Note: the PDK is modified. The flow below ran on IHP SG13G2 with a modified .lib file, in which the cells' delays, pin capacitances and power were randomly rescaled. The results are therefore not those of the original IHP SG13G2. The other PDK files (.lef, .gds, wire RC) are unchanged.

<file path="src/rtl/pacman_life_controller_pkg.sv">
// Shared encodings and widths for the pacman round/lives controller.
package pacman_life_controller_pkg;

    localparam int unsigned STATE_W = 3;
    localparam int unsigned LIVES_W = 3;
    localparam int unsigned ANIM_W  = 8;

    typedef enum logic [STATE_W-1:0] {
        ST_IDLE      = 3'd0,
        ST_PLAY      = 3'd1,
        ST_DYING     = 3'd2,
        ST_RESPAWN   = 3'd3,
        ST_GAME_OVER = 3'd4
    } state_t;

    // Lives never go below zero, even if a death is reported with none left.
    function automatic logic [LIVES_W-1:0] lives_dec(input logic [LIVES_W-1:0] lives);
        return (lives == '0) ? lives : lives - LIVES_W'(1);
    endfunction

endpackage

</file>
<file path="src/rtl/pacman_life_controller_frame_timer.sv">
// Frame counter: cleared by clr, advanced by en, hit_c flags the target count.
module pacman_life_controller_frame_timer #(
    parameter int unsigned W      = 8,
    parameter int unsigned TARGET = 0
) (
    input  logic         clk,
    input  logic         rst,
    input  logic         clr,
    input  logic         en,
    output logic [W-1:0] count,
    output logic         hit_c
);

    always_ff @(posedge clk or posedge rst) begin
        if (rst) begin
            count <= '0;
        end else if (clr) begin
            count <= '0;
        end else if (en) begin
            count <= count + W'(1);
        end
    end

    assign hit_c = (count == W'(TARGET));

endmodule

</file>
<file path="src/rtl/pacman_life_controller.sv">
// Round/lives FSM: death animation, respawn pulse, game over.
// Optional collision immunity after respawn: define PACMAN_LIFE_INVULN_EN.
module pacman_life_controller
    import pacman_life_controller_pkg::*;
#(
    parameter int unsigned START_LIVES   = 3,
    parameter int unsigned DEATH_FRAMES  = 60
`ifdef PACMAN_LIFE_INVULN_EN
    ,
    parameter int unsigned INVULN_FRAMES = 90
`endif
) (
    input  logic               clk,
    input  logic               rst,
    input  logic               frame_tick,
    input  logic               pacman_is_dead,
    input  logic               start_btn,
    output logic [LIVES_W-1:0] lives_left,
    output logic [STATE_W-1:0] game_state,
    output logic               freeze_motion,
    output logic               respawn_pulse,
    output logic [ANIM_W-1:0]  death_anim_idx,
`ifdef PACMAN_LIFE_INVULN_EN
    output logic               invulnerable,
`endif
    output logic               game_over
);

    state_t              state;
    logic [ANIM_W-1:0]   timer;
    logic                timer_hit_c;
    logic                death_c;

    assign game_state = state;

    // Timer sits at zero outside DYING so it always enters the animation cleared.
    pacman_life_controller_frame_timer #(
        .W      (ANIM_W),
        .TARGET (DEATH_FRAMES - 1)
    ) u_death_timer (
        .clk   (clk),
        .rst   (rst),
        .clr   (state != ST_DYING),
        .en    (frame_tick),
        .count (timer),
        .hit_c (timer_hit_c)
    );

`ifdef PACMAN_LIFE_INVULN_EN
    localparam int unsigned INV_W = (INVULN_FRAMES > 255) ? 16 : 8;

    logic [INV_W-1:0] inv_count;
    logic             inv_hit_c;

    pacman_life_controller_frame_timer #(
        .W      (INV_W),
        .TARGET (INVULN_FRAMES - 1)
    ) u_invuln_timer (
        .clk   (clk),
        .rst   (rst),
        .clr   (state == ST_RESPAWN),
        .en    (frame_tick && invulnerable),
        .count (inv_count),
        .hit_c (inv_hit_c)
    );

    // Window opens on the RESPAWN->PLAY edge and closes after the last tick.
    always_ff @(posedge clk or posedge rst) begin
        if (rst) begin
            invulnerable <= 1'b0;
        end else if (state == ST_RESPAWN) begin
            invulnerable <= 1'b1;
        end else if (frame_tick && inv_hit_c) begin
            invulnerable <= 1'b0;
        end
    end

    assign death_c = pacman_is_dead && !invulnerable;
`else
    assign death_c = pacman_is_dead;
`endif

    always_ff @(posedge clk or posedge rst) begin
        if (rst) begin
            state          <= ST_IDLE;
            lives_left     <= '0;
            freeze_motion  <= 1'b1;
            respawn_pulse  <= 1'b0;
            death_anim_idx <= '0;
            game_over      <= 1'b0;
        end else begin
            respawn_pulse <= 1'b0;
            case (state)
                ST_IDLE, ST_GAME_OVER: begin
                    if (start_btn) begin
                        state         <= ST_RESPAWN;
                        lives_left    <= LIVES_W'(START_LIVES);
                        respawn_pulse <= 1'b1;
                        game_over     <= 1'b0;
                    end
                end
                ST_RESPAWN: begin
                    state         <= ST_PLAY;
                    freeze_motion <= 1'b0;
                end
                ST_PLAY: begin
                    // A death takes priority over a frame tick in the same cycle.
                    if (death_c) begin
                        state          <= ST_DYING;
                        freeze_motion  <= 1'b1;
                        lives_left     <= lives_dec(lives_left);
                        death_anim_idx <= '0;
                    end
                end
                ST_DYING: begin
                    if (frame_tick) begin
                        if (timer_hit_c) begin
                            death_anim_idx <= '0;
                            if (lives_left == '0) begin
                                state     <= ST_GAME_OVER;
                                game_over <= 1'b1;
                            end else begin
                                state         <= ST_RESPAWN;
                                respawn_pulse <= 1'b1;
                            end
                        end else begin
                            death_anim_idx <= timer + ANIM_W'(1);
                        end
                    end
                end
                default: begin
                    state         <= ST_IDLE;
                    freeze_motion <= 1'b1;
                end
            endcase
        end
    end

endmodule

</file>
<file path="config.mk">
export PLATFORM = ihp-sg13g2
export DESIGN_NAME = pacman_life_controller
export DESIGN_NICKNAME = d
export VERILOG_FILES = /design/src/rtl/pacman_life_controller_pkg.sv /design/src/rtl/pacman_life_controller_frame_timer.sv /design/src/rtl/pacman_life_controller.sv
export SDC_FILE = /design/constraint.sdc
export NUM_CORES = 1
export LEC_CHECK = 0
export BUFFER_PORTS_ARGS = -buffer_cell sg13g2_buf_1
export CORE_UTILIZATION = 55
export DETAILED_ROUTE_END_ITERATION = 8
export HOLD_SLACK_MARGIN = 0.02
export LIB_FILES = /design/modified/sg13g2_stdcell_typ_1p20V_25C.lib
export PLACE_DENSITY = 0.79
export SYNTH_ARGS = -nofsm -noshare
export SYNTH_HDL_FRONTEND = slang
export SYNTH_SLANG_ARGS = --single-unit
</file>
<file path="constraint.sdc">
create_clock -name clk -period 1 [get_ports clk]
set_input_delay 0.1 -clock clk [delete_from_list [all_inputs] [get_ports clk]]
set_output_delay 0.1 -clock clk [all_outputs]
set_load 0.05 [all_outputs]
</file>
<file path="ihp-sg13g2_excerpts/config.mk">
# Excerpt of ihp-sg13g2/config.mk
# The design's config.mk overrides what is set with ?=.
export DONT_USE_CELLS += \
sg13g2_lgcp_1 \
sg13g2_sighold \
sg13g2_slgcp_1 \
sg13g2_dfrbp_2
export IO_PLACER_V ?= Metal2
export IO_PLACER_H ?= Metal3
export MIN_ROUTING_LAYER    ?= Metal2
export MAX_ROUTING_LAYER    ?= Metal5
</file>
<file path="ihp-sg13g2_excerpts/tech.lef">
# Excerpt of ihp-sg13g2/lef/sg13g2_tech.lef
LAYER Metal2
  TYPE ROUTING ;
  DIRECTION VERTICAL ;
  PITCH 0.48 ;
  WIDTH 0.20 ;
END Metal2
LAYER Metal3
  TYPE ROUTING ;
  DIRECTION HORIZONTAL ;
  PITCH 0.42 ;
  WIDTH 0.20 ;
END Metal3
LAYER Metal4
  TYPE ROUTING ;
  DIRECTION VERTICAL ;
  PITCH 0.48 ;
  WIDTH 0.20 ;
END Metal4
LAYER Metal5
  TYPE ROUTING ;
  DIRECTION HORIZONTAL ;
  PITCH 0.42 ;
  WIDTH 0.20 ;
END Metal5
# Excerpt of ihp-sg13g2/lef/sg13g2_stdcell.lef
SITE CoreSite
  CLASS CORE ;
  SIZE 0.48 BY 3.78 ;
END CoreSite
</file>
<file path="ihp-sg13g2_excerpts/setRC.tcl">
# Excerpt of ihp-sg13g2/setRC.tcl
# kohm/um and pF/um, for estimates until the routed wires are extracted.
set_layer_rc -layer Metal2 -resistance 2.53519E-03 -capacitance 1.69121E-04
set_layer_rc -layer Metal3 -resistance 1.54329E-03 -capacitance 1.82832E-04
set_layer_rc -layer Metal4 -resistance 6.31424E-04 -capacitance 1.66454E-04
set_layer_rc -layer Metal5 -resistance 6.84051E-04 -capacitance 8.57431E-05
set_wire_rc -signal -resistance 2.07259E-03 -capacitance 1.73072E-04
set_wire_rc -clock -resistance 2.48603E-03 -capacitance 1.44812E-04
</file>
<file path="ihp-sg13g2_excerpts/modified/cells.lib">
/* modified .lib (not the original values) */
/* An excerpt, not the whole library; the values are the modified ones that the flow read. Cells:
   for some kinds of gate, the type with the most total area after synthesis of the first run. Some
   cells of the worst setup path after layout of the first run are included. Delay tables are given
   for some arcs of that path, cut to the rows and columns near its slews and loads. The other
   tables are samples, cut to their first index points. Everything else is left out. */
/* /design/modified/sg13g2_stdcell_typ_1p20V_25C.lib (modified) */
library (sg13g2_stdcell_typ_1p20V_25C) {
  delay_model : table_lookup;
  capacitive_load_unit (1,pf);
  leakage_power_unit : "1pW";
  time_unit : "1ns";
  voltage_unit : "1V";
  input_threshold_pct_fall : 50;
  input_threshold_pct_rise : 50;
  nom_voltage : 1.2;
  output_threshold_pct_fall : 50;
  output_threshold_pct_rise : 50;
  slew_lower_threshold_pct_fall : 20;
  slew_lower_threshold_pct_rise : 20;
  slew_upper_threshold_pct_fall : 80;
  slew_upper_threshold_pct_rise : 80;
  power_lut_template (POWER_7x7ds1) {
    variable_1 : input_transition_time;
    variable_2 : total_output_net_capacitance;
  }
  lu_table_template (TIMING_DELAY_7x7ds1) {
    variable_1 : input_net_transition;
    variable_2 : total_output_net_capacitance;
  }
  power_lut_template (passive_POWER_7x1ds1) {
    variable_1 : input_transition_time;
  }
  cell (sg13g2_a21oi_1) {
    area : 9.072;
    cell_leakage_power : 207.203;
    pin (Y) {
      direction : "output";
      function : "!((A1*A2)+B1)";
      timing () {
        related_pin : "A1";
        timing_sense : negative_unate;
        timing_type : combinational;
        cell_rise (TIMING_DELAY_7x7ds1) {
          index_1 ("0.0186, 0.0966");
          index_2 ("0.001, 0.0234");
          values ( \
            "0.0361209, 0.137601", \
            "0.0559388, 0.162595" \
          );
        }
      }
    }
    pin (A1) {
      direction : "input";
      capacitance : 0.00253169;
    }
    pin (A2) {
      direction : "input";
      capacitance : 0.00256157;
    }
    pin (B1) {
      direction : "input";
      capacitance : 0.00241776;
    }
  }
  cell (sg13g2_and2_1) {
    area : 9.072;
    cell_leakage_power : 151.371;
    pin (X) {
      direction : "output";
      function : "(A*B)";
      timing () {
        related_pin : "A";
        timing_sense : positive_unate;
        timing_type : combinational;
        cell_rise (TIMING_DELAY_7x7ds1) {
          index_1 ("0.0186, 0.0966, 0.174");
          index_2 ("0.001, 0.0234");
          values ( \
            "0.0483972, 0.0986099", \
            "0.0718957, 0.122819", \
            "0.087316, 0.138842" \
          );
        }
      }
    }
    pin (A) {
      direction : "input";
      capacitance : 0.00213575;
    }
    pin (B) {
      direction : "input";
      capacitance : 0.00213034;
    }
  }
  cell (sg13g2_buf_8) {
    area : 23.5872;
    cell_leakage_power : 1094.45;
    pin (X) {
      direction : "output";
      function : "A";
      timing () {
        related_pin : "A";
        timing_sense : positive_unate;
        timing_type : combinational;
        cell_rise (TIMING_DELAY_7x7ds1) {
          index_1 ("0.0186, 0.0966, 0.174");
          index_2 ("0.001, 0.1872");
          values ( \
            "0.064251, 0.148018", \
            "0.10773, 0.192849", \
            "0.136017, 0.223394" \
          );
        }
      }
    }
    pin (A) {
      direction : "input";
      capacitance : 0.00745223;
    }
  }
  cell (sg13g2_dfrbpq_1) {
    area : 48.9888;
    cell_leakage_power : 510.516;
    pin (Q) {
      direction : "output";
      function : "IQ";
      timing () {
        related_pin : "CLK";
        timing_sense : non_unate;
        timing_type : rising_edge;
        cell_rise (TIMING_DELAY_7x7ds1) {
          index_1 ("0.0186, 0.0966");
          index_2 ("0.001, 0.0234, 0.039");
          values ( \
            "0.129739, 0.183891, 0.219844", \
            "0.160923, 0.215553, 0.251601" \
          );
        }
      }
    }
    pin (CLK) {
      direction : "input";
      capacitance : 0.00279738;
      internal_power () {
        rise_power (passive_POWER_7x1ds1) {
          index_1 ("0.0186, 0.0966");
          values ( \
            "0.00894791, 0.00863501" \
          );
        }
      }
    }
    pin (D) {
      direction : "input";
      capacitance : 0.00143382;
    }
    pin (RESET_B) {
      direction : "input";
      capacitance : 0.00513753;
    }
    ff (IQ,IQN) {
      clear : "RESET_B'";
      clocked_on : "CLK";
      next_state : "D";
    }
  }
  cell (sg13g2_inv_1) {
    area : 5.4432;
    cell_leakage_power : 90.7246;
    pin (Y) {
      direction : "output";
      function : "!(A)";
      timing () {
        related_pin : "A";
        timing_sense : negative_unate;
        timing_type : combinational;
        cell_rise (TIMING_DELAY_7x7ds1) {
          index_1 ("0.0186, 0.0966, 0.174");
          index_2 ("0.001, 0.0234, 0.039");
          values ( \
            "0.0203591, 0.0840479, 0.126856", \
            "0.0394351, 0.126105, 0.170619", \
            "0.0489647, 0.15942, 0.209125" \
          );
        }
      }
    }
    pin (A) {
      direction : "input";
      capacitance : 0.00289612;
    }
  }
  cell (sg13g2_mux2_1) {
    area : 18.144;
    cell_leakage_power : 226.632;
    pin (X) {
      direction : "output";
      function : "(!S*A0)+(S*A1)";
      timing () {
        related_pin : "A0";
        timing_sense : positive_unate;
        timing_type : combinational;
        cell_rise (TIMING_DELAY_7x7ds1) {
          index_1 ("0.0186, 0.0966, 0.174");
          index_2 ("0.001, 0.0234, 0.039");
          values ( \
            "0.0715415, 0.135491, 0.175688", \
            "0.103701, 0.167952, 0.208236", \
            "0.125585, 0.190644, 0.231058" \
          );
        }
      }
    }
    pin (A0) {
      direction : "input";
      capacitance : 0.00275274;
    }
    pin (A1) {
      direction : "input";
      capacitance : 0.00285576;
    }
    pin (S) {
      direction : "input";
      capacitance : 0.00499981;
    }
  }
  cell (sg13g2_nand2_1) {
    area : 7.2576;
    cell_leakage_power : 88.5577;
    pin (Y) {
      direction : "output";
      function : "!(A*B)";
    }
    pin (A) {
      direction : "input";
      capacitance : 0.00239532;
    }
    pin (B) {
      direction : "input";
      capacitance : 0.00247184;
    }
  }
  cell (sg13g2_nand3_1) {
    area : 9.072;
    pin (Y) {
      direction : "output";
      function : "!(A*B*C)";
      timing () {
        related_pin : "C";
        timing_sense : negative_unate;
        timing_type : combinational;
        cell_fall (TIMING_DELAY_7x7ds1) {
          index_1 ("0.0186, 0.0966");
          index_2 ("0.001, 0.0234");
          values ( \
            "0.0371482, 0.125133", \
            "0.0538804, 0.145446" \
          );
        }
      }
    }
    pin (A) {
      direction : "input";
      capacitance : 0.00239021;
    }
    pin (B) {
      direction : "input";
      capacitance : 0.00249788;
    }
    pin (C) {
      direction : "input";
      capacitance : 0.00247271;
    }
  }
  cell (sg13g2_nor2_1) {
    area : 7.2576;
    cell_leakage_power : 143.458;
    pin (Y) {
      direction : "output";
      function : "!(A+B)";
      internal_power () {
        related_pin : "B";
        rise_power (POWER_7x7ds1) {
          index_1 ("0.0186, 0.0966");
          index_2 ("0.001, 0.0234, 0.039");
          values ( \
            "0.00225438, 0.00267604, 0.00267857", \
            "0.00217019, 0.00242041, 0.00245625" \
          );
        }
      }
    }
    pin (A) {
      direction : "input";
      capacitance : 0.0031319;
    }
    pin (B) {
      direction : "input";
      capacitance : 0.00300663;
    }
  }
  cell (sg13g2_nor2b_2) {
    area : 12.7008;
    pin (Y) {
      direction : "output";
      function : "!(A+!B_N)";
      timing () {
        related_pin : "B_N";
        timing_sense : positive_unate;
        timing_type : combinational;
        cell_rise (TIMING_DELAY_7x7ds1) {
          index_1 ("0.0966, 0.174");
          index_2 ("0.001, 0.0468");
          values ( \
            "0.109589, 0.236999", \
            "0.13332, 0.261476" \
          );
        }
      }
    }
    pin (A) {
      direction : "input";
      capacitance : 0.0058418;
    }
    pin (B_N) {
      direction : "input";
      capacitance : 0.00276088;
    }
  }
  cell (sg13g2_o21ai_1) {
    area : 9.072;
    cell_leakage_power : 125.374;
    pin (Y) {
      direction : "output";
      function : "!((A1+A2)*B1)";
      timing () {
        related_pin : "A2";
        timing_sense : negative_unate;
        timing_type : combinational;
        cell_rise (TIMING_DELAY_7x7ds1) {
          index_1 ("0.0186, 0.0966, 0.174");
          index_2 ("0.001, 0.0234");
          values ( \
            "0.0508809, 0.188237", \
            "0.0764707, 0.219233", \
            "0.0944315, 0.249512" \
          );
        }
      }
      internal_power () {
        related_pin : "B1";
        rise_power (POWER_7x7ds1) {
          index_1 ("0.0186, 0.0966");
          index_2 ("0.001, 0.0234, 0.039");
          values ( \
            "0.00157079, 0.00204713, 0.00204006", \
            "0.00142854, 0.00182821, 0.00186435" \
          );
        }
      }
    }
    pin (A1) {
      direction : "input";
      capacitance : 0.00397843;
    }
    pin (A2) {
      direction : "input";
      capacitance : 0.00394191;
    }
    pin (B1) {
      direction : "input";
      capacitance : 0.00378736;
    }
  }
  cell (sg13g2_or3_1) {
    area : 12.7008;
    cell_leakage_power : 117.046;
    pin (X) {
      direction : "output";
      function : "(A+B+C)";
    }
    pin (A) {
      direction : "input";
      capacitance : 0.00298336;
    }
    pin (B) {
      direction : "input";
      capacitance : 0.00290677;
    }
    pin (C) {
      direction : "input";
      capacitance : 0.00276354;
    }
  }
  cell (sg13g2_or4_1) {
    area : 14.5152;
    pin (X) {
      direction : "output";
      function : "(A+B+C+D)";
      timing () {
        related_pin : "B";
        timing_sense : positive_unate;
        timing_type : combinational;
        cell_fall (TIMING_DELAY_7x7ds1) {
          index_1 ("0.0186, 0.0966, 0.174, 0.3294");
          index_2 ("0.001, 0.0234, 0.039");
          values ( \
            "0.197644, 0.292401, 0.33735", \
            "0.226558, 0.321486, 0.366631", \
            "0.248146, 0.343739, 0.389141", \
            "0.281642, 0.380445, 0.426553" \
          );
        }
      }
    }
    pin (A) {
      direction : "input";
      capacitance : 0.00297603;
    }
    pin (B) {
      direction : "input";
      capacitance : 0.00287172;
    }
    pin (C) {
      direction : "input";
      capacitance : 0.00283405;
    }
    pin (D) {
      direction : "input";
      capacitance : 0.00273963;
    }
  }
  cell (sg13g2_xor2_1) {
    area : 14.5152;
    cell_leakage_power : 273.529;
    pin (X) {
      direction : "output";
      function : "(A^B)";
      timing () {
        related_pin : "A";
        timing_sense : non_unate;
        timing_type : combinational;
        cell_rise (TIMING_DELAY_7x7ds1) {
          index_1 ("0.0186, 0.0966, 0.174");
          index_2 ("0.001, 0.0234, 0.039");
          values ( \
            "0.0446319, 0.144907, 0.213585", \
            "0.0663781, 0.170063, 0.238965", \
            "0.079686, 0.191239, 0.260717" \
          );
        }
      }
    }
    pin (A) {
      direction : "input";
      capacitance : 0.00476857;
    }
    pin (B) {
      direction : "input";
      capacitance : 0.00426256;
    }
  }
}
</file>
(results with the modified .lib)
# Word level (Yosys, flattened, before mapping)
# Cells that the tools add are included.
# classes
addsub,2
reduce_logical,13
eq_ne,12
bitwise_logic,1
muxes,27
# op_table
cell,count
$mux W8,5
$mux W3,7
$pmux W8 S2,1
$ne A2 B2 Y1 const B,6
$pmux W3 S4,1
$mux W1,9
$add A8 B1 Y8 const B,1
$eq A8 B6 Y1 const B,1
$reduce_and A4 Y1,2
$reduce_bool A2 Y1,4
$eq A3 B2 Y1 const B,2
$logic_not A3 Y1,2
$pmux W3 S2,1
$reduce_and A5 Y1,1
$pmux W1 S2,2
$eq A3 B1 Y1 const B,1
$eq A3 B3 Y1 const B,1
$ne A3 B2 Y1 const B,1
$pmux W1 S3,1
$reduce_and A3 Y1,1
$reduce_or A3 Y1,1
$sub A3 B1 Y3 const B,1
$reduce_and A2 Y1,1
$reduce_or A2 Y1,1
$not A1 Y1,1
# word_totals
elab_cells,62
output_inout_bits,17
inputBits,5
ff_bits,25

# Logic depth before layout (Yosys ltp)
# Gate-level depths: netlist of the first run.
# depth
ltp_word,5
depth_mapped,6
ltp_nobuf,4

# Hierarchy
# Synthesis of the first run repeated with hierarchy kept, for this count alone.
# hier_totals
hier_cells,146
hier_area_um2,2402.2
# by_module_without_submodules
module,seq_area_each_um2,area_per_inst_um2,cells_each,instances
pacman_life_controller,832.8,1672.8,104,1
pacman_life_controller_frame_timer,391.9,729.4,42,1

# Least setup slack after synthesis of the first run
# No wires, ideal clock.
# synth_path
kind,register to register
start,"register state[0], in the netlist game_state[0]"
end,register death_anim_idx[1]
path_buffers,2
path_stages_with_launch,7
required_ns,0.904
arrival_ns,0.853
synth_period_minus_slack_ns,0.950
setup_slack_ns,0.050
setup_time_ns,0.096
path_cell_list,dfrbpq_1 -> buf_2 -> nand3b_1 -> a21o_1 -> buf_2 -> nor3_1 -> a21o_1
# synth_via
elab_chain_cells,3
elab_cells_between_ends,7
classes_between,eq/ne (4); mux (1); reduce/logical (2)
# synth_rtl
element,line_no,source
"start, declared",pacman_life_controller.sv:29,state_t state;
"start signal, assigned",pacman_life_controller.sv:85,state <= ST_IDLE;
"start signal, assigned",pacman_life_controller.sv:96,state <= ST_RESPAWN;
"start signal, assigned",pacman_life_controller.sv:103,state <= ST_PLAY;
$eq A3 B2 Y1 / $eq A3 B1 Y1 (equally long branches),pacman_life_controller.sv:93,case (state)
$ne A2 B2 Y1 (no source line) / $reduce_bool A2 Y1 (equally long branches),-,
$reduce_and A3 Y1 (no source line),-,
"end signal, assigned",pacman_life_controller.sv:127,death_anim_idx <= timer + ANIM_W'(1);
"end, declared",pacman_life_controller.sv:22,"output logic [ANIM_W-1:0] death_anim_idx,"
# Parallel ways exist; a longest one is shown, timed or not.
# A chain may end at the register's enable or synchronous reset.

# Worst setup path after layout of the first run
# layout_path
start,register u_death_timer.count[3]
end,"register state[0], in the netlist game_state[0]"
# layout_via
elab_chain_cells,3
# layout_rtl
element,line_no,source
"start, declared",pacman_life_controller_frame_timer.sv:10,"output logic [W-1:0] count,"
"start signal, assigned",pacman_life_controller_frame_timer.sv:20,count <= count + W'(1);
$eq A8 B6 Y1,pacman_life_controller_frame_timer.sv:24,assign hit_c = (count == W'(TARGET));
$ne A2 B2 Y1 (no source line),-,
$reduce_and A4 Y1 (no source line),-,
# Every way passes these cells.

# Use of the excerpt's cells after synthesis of the first run
# synth_cells_by_type
lib_cell,count,area_um2
dfrbpq_1,25,1224.7
o21ai_1,13,117.9
nor2_1,16,116.1
nand2_1,14,101.6
xor2_1,7,101.6
buf_8,4,94.3
a21oi_1,10,90.7
nand3_1,9,81.6
inv_1,8,43.5
or3_1,3,38.1
and2_1,2,18.1
mux2_1,1,18.1
or4_1,1,14.5
nor2b_2,1,12.7
types not in the excerpt (16),43,471.7
total,157,2545.6

# Cell delays on the worst setup path of the routed design of the first run
# With extracted wires. A load is pins plus wire; the timer also models wire resistance, so a delay can differ from the table's value at that load.
# layout_launch
kind,register to register
launch_clk_at_ns,0.2406
# layout_path_arcs
lib_cell,pins,edges,input_wire_delay_ns,in_slew_ns,fanout,load_cap_pF,arc_delay_ns
dfrbpq_1,CLK to Q,rise to rise,0.0000,0.0856,7,0.0277,0.2209
nor2b_2,B_N to Y,rise to rise,0.0002,0.0980,3,0.0121,0.1409
nand3_1,C to Y,rise to fall,0.0001,0.0674,4,0.0178,0.1154
or4_1,B to X,fall to fall,0.0001,0.1100,2,0.0096,0.2666
o21ai_1,A2 to Y,fall to rise,0.0001,0.0676,1,0.0040,0.0860
# layout_capture
arrival_ns,1.0708
required_ns,1.1372
setup_slack_ns,0.0664

(results with the modified .lib)
==> results of run 1 <==
## critical path, delay by kind of cell (launching register included)
family | cells | cell delay [ns]
AOI/OAI and AO/OA | 1 | 0.09
DFF | 1 | 0.22
and+or+nand+nor | 3 | 0.53
## flip-flops by register name, summed over array words and instances (netlist names)
name	flops
freeze_motion	1
lives_left	3
u_death_timer.count	8
death_anim_idx	8
game_state	3
respawn_pulse	1
game_over	1
## path summary, 6_finish.rpt
path                                        startpoint                     end  slack [ns]
worst min register to register       death_anim_idx[6]       death_anim_idx[6]        0.23
min in group asynchronous                          rst               game_over        0.16
worst max-delay path            u_death_timer.count[3]           game_state[0]        0.07
worst max register to register  u_death_timer.count[3]           game_state[0]        0.07
max in group asynchronous                          rst  u_death_timer.count[6]        0.51
worst min-delay path                         start_btn           lives_left[1]        0.06
## stage by stage
stage | power [mW] | area, µm² | setup slack [ns] | hold WS [ns] | utilization [%]
floorplan | 2.10 | 2550 | 0.0504 | 0.181 | -
global placement | 2.23 | 2650 | 0.175 | 0.215 | 60.9
detailed placement | 2.26 | 2650 | 0.124 | 0.220 | 60.9
CTS | 2.53 | 2710 | 0.00468 | 0.0597 | 62.3
global route | 2.68 | 2730 | 0.0191 | 0.0454 | 62.7
finish | 2.52 | 2730 | 0.0664 | 0.0604 | 62.7
## what timing repair did
item	4_1_cts	5_1_grt
setup endpoints to repair	0	3
resized for setup	0	4
setup buffers	0	0
## cells by family (layout without fill, tap and decap cells)
group                  count (synthesis)  count (layout)  share of synthesized area (%)
buffers and inverters                 17              49                           7.27
AND/OR/NAND/NOR                       72              72                           25.5
XOR/XNOR                               9               9                           5.13
AO/OA/AOI/OAI                         33              33                           13.3
multiplexers                           1               1                          0.713
flip-flops                            25              25                           48.1
## final cells by class
class | instances | area, µm² | area share, %
clock buffer | 5 | 45.4 | 1.66
clock inverter | 3 | 16.3 | 0.598
inverter | 8 | 43.5 | 1.60
multi-input combinational | 115 | 1150 | 42.0
sequential | 25 | 1230 | 44.9
timing repair buffer | 33 | 250 | 9.18
## layer usage
layer / up-vias / wire [µm] / GRT usage (%)
Metal5: - / 0 / 0
Metal4: 0 / 141 / 0.413
Metal3: 30 / 1860 / 8.83
Metal2: 531 / 2110 / 15.2
Metal1: 621 / - / -
## power groups by stage
stage / sequential (mW) / clock (mW) / combinational (mW)
after global placement: 1.39 / 0 / 0.845
final: 1.37 / 0.290 / 0.866
after floorplan: 1.57 / 0 / 0.536
after global routing: 1.39 / 0.344 / 0.951
after detailed placement: 1.39 / 0 / 0.869
after CTS: 1.37 / 0.297 / 0.872
## cell usage in the layout (no fill, tap or decap), types with 2 or more instances in the layout
cell and count:
buf_1 30, xnor2_1 2, nand4_1 4, inv_1 11
a21oi_1 10, nand3b_1 4, dfrbpq_1 24, nor2_1 16
nor3_1 6, or2_1 2, nor2b_1 2, a221oi_1 2
or3_1 3, and2_1 2, nand3_1 9, nand2_1 14
a21o_1 7, buf_2 7, nand2b_1 5, xor2_1 7
o21ai_1 13
==> results.yml, run 1 <==
drt:
  vias: 1182
  drtIter0Drc: 75
  viasPerCell: 6.25
  wl_per_cell_um: 21.8
  routed_wl_um: 4110
  drt.antenna.violating_nets: 0
  drc: 0
  firstDrtPassIters: 4
power_and_ir_drop:
  internal_power_mw: 1.60
  p_sw_share_pct: 36.4
  p_leak_nw: 114
  seq_power_share_pct: 54.2
  power_density_mw_per_mm2: 925
  irDropWorstVdd_mv: 5.00
  p_clk_share_pct: 11.5
  p_switching_mw: 0.919
  p_comb_share_pct: 34.3
synth:
  synthTopCellsByArea: "dfrbpq_1 (48%), o21ai_1 (4.6%), nor2_1 (4.6%)"
  synth_area_mm2: 0.00255
  ys_types: 30
  synth_ff_type: "dfrbpq_1"
  synth_commonest_cells: "dfrbpq_1 (25), nor2_1 (16), nand2_1 (14), o21ai_1 (13), a21oi_1 (10)"
  yosys_warnings: 1
  yosysTopAreaCellShare_pct: 48.1
  synth_area_leader_cell: "dfrbpq_1"
  syn_avg_cell_area_um2: 16.2
  yosysMostFrequentCell: "dfrbpq_1"
  ys_ff_latch: 25
  syn_nets: 162
  syn_inst: 157
  yosysSeqAreaShare_pct: 48.1
floorplanning:
  die_x_um: 103
  tap_cells: 0
  die_area_mm2: 0.0106
  die_h_um: 103
  rows: 17
  start_util_pct: 58.5
  coreArea_mm2: 0.00435
  io_pins: 22
critical_path:
  ff2ff_path_depth: 4
  crit_arrival_ns: 1.07
  path_max_fanout: 7
  end_kind: "flip-flop"
  critical_path_class: "flip-flop to flip-flop"
  crit_path_start_kind: "flip-flop"
  worstPathRequired_ns: 1.14
  cp_slowest_cell: "or4_1"
  slowest_delay_ns: 0.27
  path_cells: "nor2b_2 -> nand3_1 -> or4_1 -> o21ai_1"
layout:
  fill_cells: 222
  fin_cells: 189
  layout-drive-gt1-share_pct: 6.35
  synthToLayoutAreaGrowth_pct: 7.20
  antenna_cells: 0
  fin_nets: 193
cts:
  htree_num_levels: 2
  clk_latency_ns: 0.24
  postCtsHoldBufs: 0
  clk_pin_slew_ns: 0.09
  clkSinkCount: 25
  clock_path_buffers: 2
  cts_buffers: 5
  root_buffer: "buf_2"
  cts_tree: "done"
timing:
  hold_viol: 0
  worstMarginPinSlew_ns: 0.256
  finalCritPeriodShare_pct: 93.4
  setup_viol: 0
  grt_setup_unrepaired: "no"
  fin_setup_tns_ns: 0
  fin_crit_ns: 0.934
  clock_skew_ns: 0.00695
  max_freq_mhz: 1070
  maxSlewViolCount: 0
  max_slew_margin_pct: 89.8
  fanout_violations: 0
placed_design:
  place.port_buffers: 21
  place_inst: 181
  dp_hpwl_um: 3300
  gp_congestion: 0.467
grt:
  grt_usage_pct: 5.87
  antenna_found_initial: 0
  gr-total-overflow: 0
  grt_pass1_vias: 1158
  grt_pass1_wl_um: 6950
  grt_max_degree: 9
flow_run:
  drv_cap: 0
min_path:
  hp-class: "input port to flip-flop"
  min_path_cells: 3
outcome:
  status: "complete, no violations"
Note: power is estimated with default switching activity, not from simulation.
==> run 2, diff against run 1 <==
Settings changed: PLACE_DENSITY 0.79 to not set, PLACE_DENSITY_LB_ADDON set to 0.12, SKIP_LAST_GASP set to 1.
(results with the modified .lib)
==> results.yml, run 2 (synthesis gave the netlist of run 1 again) <==
critical_path:
  cp_top_family: "buffers and inverters"
  critPathLaunch: "game_state[1]"
  cp_slowest_cell: "dfrbpq_1"
  reg2reg_from: "u_death_timer.count[3]"
  ff2ff_path_depth: 4
  end_kind: "primary output"
  worstPathRequired_ns: 0.90
  regToRegSetupSlack_ns: 0.11
  r2r_end: "respawn_pulse"
  crit_path_start_kind: "flip-flop"
  path_max_fanout: 8
  cp_num_buf_inv: 2
  slowest_delay_ns: 0.24
  path_cells: "buf_2 -> buf_4"
  critical_path_class: "flip-flop to primary output"
  crit_arrival_ns: 0.82
min_path:
  hp-class: "input port to flip-flop"
  min_to: "lives_left[1]"
  holdCritStartpoint: "start_btn"
  min_path_cells: 3
layout:
  fin_nets: 195
  layout_commonest_cell: "buf_1"
  antenna_cells: 0
  final_cell_mix: "buf_1 (30), dfrbpq_1 (25), nor2_1 (16), nand2_1 (14), o21ai_1 (13)"
  layout-drive-gt1-share_pct: 6.28
  fill_cells: 223
  stdcell_area_mm2: 0.00274
  top_regs: "death_anim_idx: 8 flops, u_death_timer.count: 8 flops"
  synthToLayoutAreaGrowth_pct: 7.63
  utilization_pct: 63.0
  fin_cells: 191
timing:
  layout_setup_ws_ns: 0.0799
  finalCritPeriodShare_pct: 92.0
  fanout_violations: 0
  max_freq_mhz: 1090
  worstMarginPinSlew_ns: 0.265
  setup_viol: 0
  fin_crit_ns: 0.920
  grt_setup_unrepaired: "yes"
  max_slew_margin_pct: 89.4
  hold_viol: 0
  clock_skew_ns: 0.00876
  maxSlewViolCount: 0
flow_run:
  drv_cap: 0
placed_design:
  gp_congestion: 0.471
  dp_hpwl_um: 3430
  placed_cell_area_mm2: 0.00266
  dp_slack_ns: 0.143
  place.port_buffers: 21
  place_inst: 183
power_and_ir_drop:
  p_leak_nw: 114
  power_density_mw_per_mm2: 940
  p_total_mw: 2.57
  irDropWorstVdd_mv: 11.3
cts:
  cts_resized: 2
  postCtsHoldBufs: 0
  clock_path_buffers: 2
  root_buffer: "buf_2"
  clk_pin_slew_ns: 0.09
  cts_tree: "done"
  clk_latency_ns: 0.24
  htree_num_levels: 2
  cts_setup_buffers: 0
  cts_buffers: 5
  clkSinkCount: 25
floorplanning:
  start_util_pct: 58.5
  io_pins: 22
  rows: 17
  die_area_mm2: 0.0106
  die_h_um: 103
  die_x_um: 103
  coreArea_mm2: 0.00435
  tap_cells: 0
drt:
  drc: 0
  firstDrtPassIters: 4
  vias: 1227
  drtIter0Drc: 149
  wl_per_cell_um: 23.3
  drt.antenna.violating_nets: 0
  routed_wl_um: 4450
  viasPerCell: 6.42
grt:
  grt_usage_pct: 6.41
  gr-total-overflow: 0
  grt_pass1_wl_um: 7550
  antenna_found_initial: 0
  grt_max_degree: 9
  grt_pass1_vias: 1283
outcome:
  status: "complete, no violations"
[run 2: area by class of cell]
type	instances	area [µm²]	area share (%)
flip-flops and latches	25	1220	44.7
multi-input cells	115	1140	41.5
repair buffers	35	274	10.0
clock buffers	5	45.4	1.66
inverters	8	43.5	1.59
clock inverters	3	16.3	0.596
[run 2: metal layers]
metal	wire, µm	global-route usage, %
Metal3	2080	10.0
Metal4	145	0.367
Metal2	2220	16.1
Metal5	0	0
[run 2: how the worst max path moves through the flow]
stage                              to  slack [ns]  depth (start not counted)
global route            game_state[1]       -0.01                          2
finish                  game_state[1]        0.08                          2
floorplan           death_anim_idx[1]        0.05                          6
global placement        lives_left[0]        0.16                          5
CTS                     game_state[1]       0.009                          2
detailed placement      respawn_pulse        0.14                          4
[run 2: per-stage QoR]
| stage | setup TNS [ns] | hold WS, ns |
|---|---|---|
| floorplan | 0 | 0.181 |
| global placement | 0 | 0.218 |
| detailed placement | 0 | 0.220 |
| CTS | 0 | 0.0568 |
| global route | -0.0115 | 0.0453 |
| finish | 0 | 0.0584 |
[run 2: report_power, final]
group,switching [mW],internal [mW],total [mW]
clock network,0.219,0.0859,0.305
logic,0.636,0.264,0.900
registers,0.103,1.27,1.37
[run 2: worst reg2reg max path: stages, from the launching register on]
cell and delay (ns):
dfrbpq_1 0.22, nor2b_2 0.14, nand3_1 0.11, or4_1 0.26, a21oi_1 0.07
==> run 3, diff against run 2 <==
Settings changed: RECOVER_POWER set to 100.
(results with the modified .lib)
==> results.yml, run 3 (synthesis gave the netlist of run 1 again) <==
drt:
  viasPerCell: 6.40
  drt.antenna.violating_nets: 0
  drc: 0
  vias: 1222
  firstDrtPassIters: 5
  wl_per_cell_um: 23.6
  routed_wl_um: 4500
  drtIter0Drc: 130
grt:
  grt_usage_pct: 6.41
  antenna_found_initial: 0
  gr-total-overflow: 0
  grt_max_degree: 9
  grt_pass1_vias: 1283
  grt_pass1_wl_um: 7550
timing:
  max_freq_mhz: 1090
  layout_setup_ws_ns: 0.0786
  hold_viol: 0
  setup_viol: 0
  worstMarginPinSlew_ns: 0.266
  maxSlewViolCount: 0
  clock_skew_ns: 0.0102
  fin_setup_tns_ns: 0
  fanout_violations: 0
  max_slew_margin_pct: 89.4
  finalCritPeriodShare_pct: 92.1
  grt_setup_unrepaired: "yes"
  fin_crit_ns: 0.921
placed_design:
  gp_congestion: 0.471
  place_inst: 183
  dp_hpwl_um: 3430
  place.port_buffers: 21
  dp_slack_ns: 0.143
cts:
  root_buffer: "buf_2"
  clk_latency_ns: 0.25
  clkSinkCount: 25
  cts_buffers: 5
  clock_path_buffers: 2
  cts_tree: "done"
  postCtsHoldBufs: 0
  htree_num_levels: 2
  clk_pin_slew_ns: 0.09
power_and_ir_drop:
  power_density_mw_per_mm2: 943
  irDropWorstVdd_mv: 11.3
  p_leak_nw: 114
floorplanning:
  die_area_mm2: 0.0106
  start_util_pct: 58.5
  tap_cells: 0
  die_x_um: 103
  rows: 17
  die_h_um: 103
  coreArea_mm2: 0.00435
  io_pins: 22
flow_run:
  drv_cap: 0
critical_path:
  path_max_fanout: 8
  crit_arrival_ns: 0.82
  crit_path_start_kind: "flip-flop"
  worstPathRequired_ns: 0.90
  critical_path_class: "flip-flop to primary output"
  end_kind: "primary output"
layout:
  layout_commonest_cell: "buf_1"
  fin_nets: 195
  final_cell_mix: "buf_1 (31), dfrbpq_1 (25), nor2_1 (16), nand2_1 (14), o21ai_1 (13)"
  antenna_cells: 0
  fill_cells: 224
  synthToLayoutAreaGrowth_pct: 7.41
  utilization_pct: 62.9
  fin_cells: 191
  top_regs: "death_anim_idx: 8 flops, u_death_timer.count: 8 flops"
  layout-drive-gt1-share_pct: 5.24
min_path:
  hp-class: "input port to flip-flop"
outcome:
  status: "complete, no violations"
[run 3: cell types whose count changed in the layout (fill, tap and decap cells not counted)]
cell     change
buf_1        +1
buf_2        -1
nor2b_1      +1
nor2b_2      -1
[run 3: through the flow]
| step | hold slack, ns | area [µm²] | total power, mW |
|---|---|---|---|
| 2_1_floorplan | 0.181 | 2550 | 2.10 |
| 3_3_place_gp | 0.218 | 2660 | 2.24 |
| 3_5_place_dp | 0.220 | 2660 | 2.28 |
| 4_1_cts | 0.0568 | 2730 | 2.57 |
| 5_1_grt | 0.0453 | 2730 | 2.73 |
| 6_report | 0.0611 | 2730 | 2.58 |
[run 3: area by class of cell]
type                    instances  area [µm²]  share of cell area [%]
repair buffers                 35         272                    9.95
multi-input cells             115        1130                    41.4
clock buffers                   5        45.4                    1.66
flip-flops and latches         25        1220                    44.8
clock inverters                 3        16.3                   0.597
inverters                       8        43.5                    1.59
[run 3: critical path, stage by stage (launching register included)]
cell and delay [ns]:
dfrbpq_1 0.24, buf_2 0.17, buf_4 0.17
[run 3: where the power goes]
part | switching, mW | internal, mW | total [mW]
clock | 0.221 | 0.0859 | 0.307
combinational | 0.637 | 0.264 | 0.901
sequential | 0.103 | 1.27 | 1.37
[run 3: final timing paths]
path                       slack [ns]                    from  cells after the start                 to
hold reg to reg                  0.24       death_anim_idx[6]                      2  death_anim_idx[6]
min in group asynchronous        0.15                     rst                      2      game_state[1]
setup reg to reg                 0.09  u_death_timer.count[3]                      4      respawn_pulse
hold / removal                   0.06               start_btn                      3      lives_left[1]
setup / recovery                 0.08           game_state[1]                      2      game_state[1]
max in group asynchronous        0.51                     rst                      3  death_anim_idx[3]
[run 3: what timing repair did]
action,CTS,global route
setup endpoints to repair,2,2
setup buffers,0,0
hold endpoints to repair,0,0
pin swaps,0,0
resized for setup,2,4
[run 3: layer usage]
layer	GRT usage (%)	routed length, µm	vias up
Metal5	0	0	-
Metal4	0.367	152	0
Metal3	10.0	2080	23
Metal2	16.1	2270	575
Metal1	-	-	624
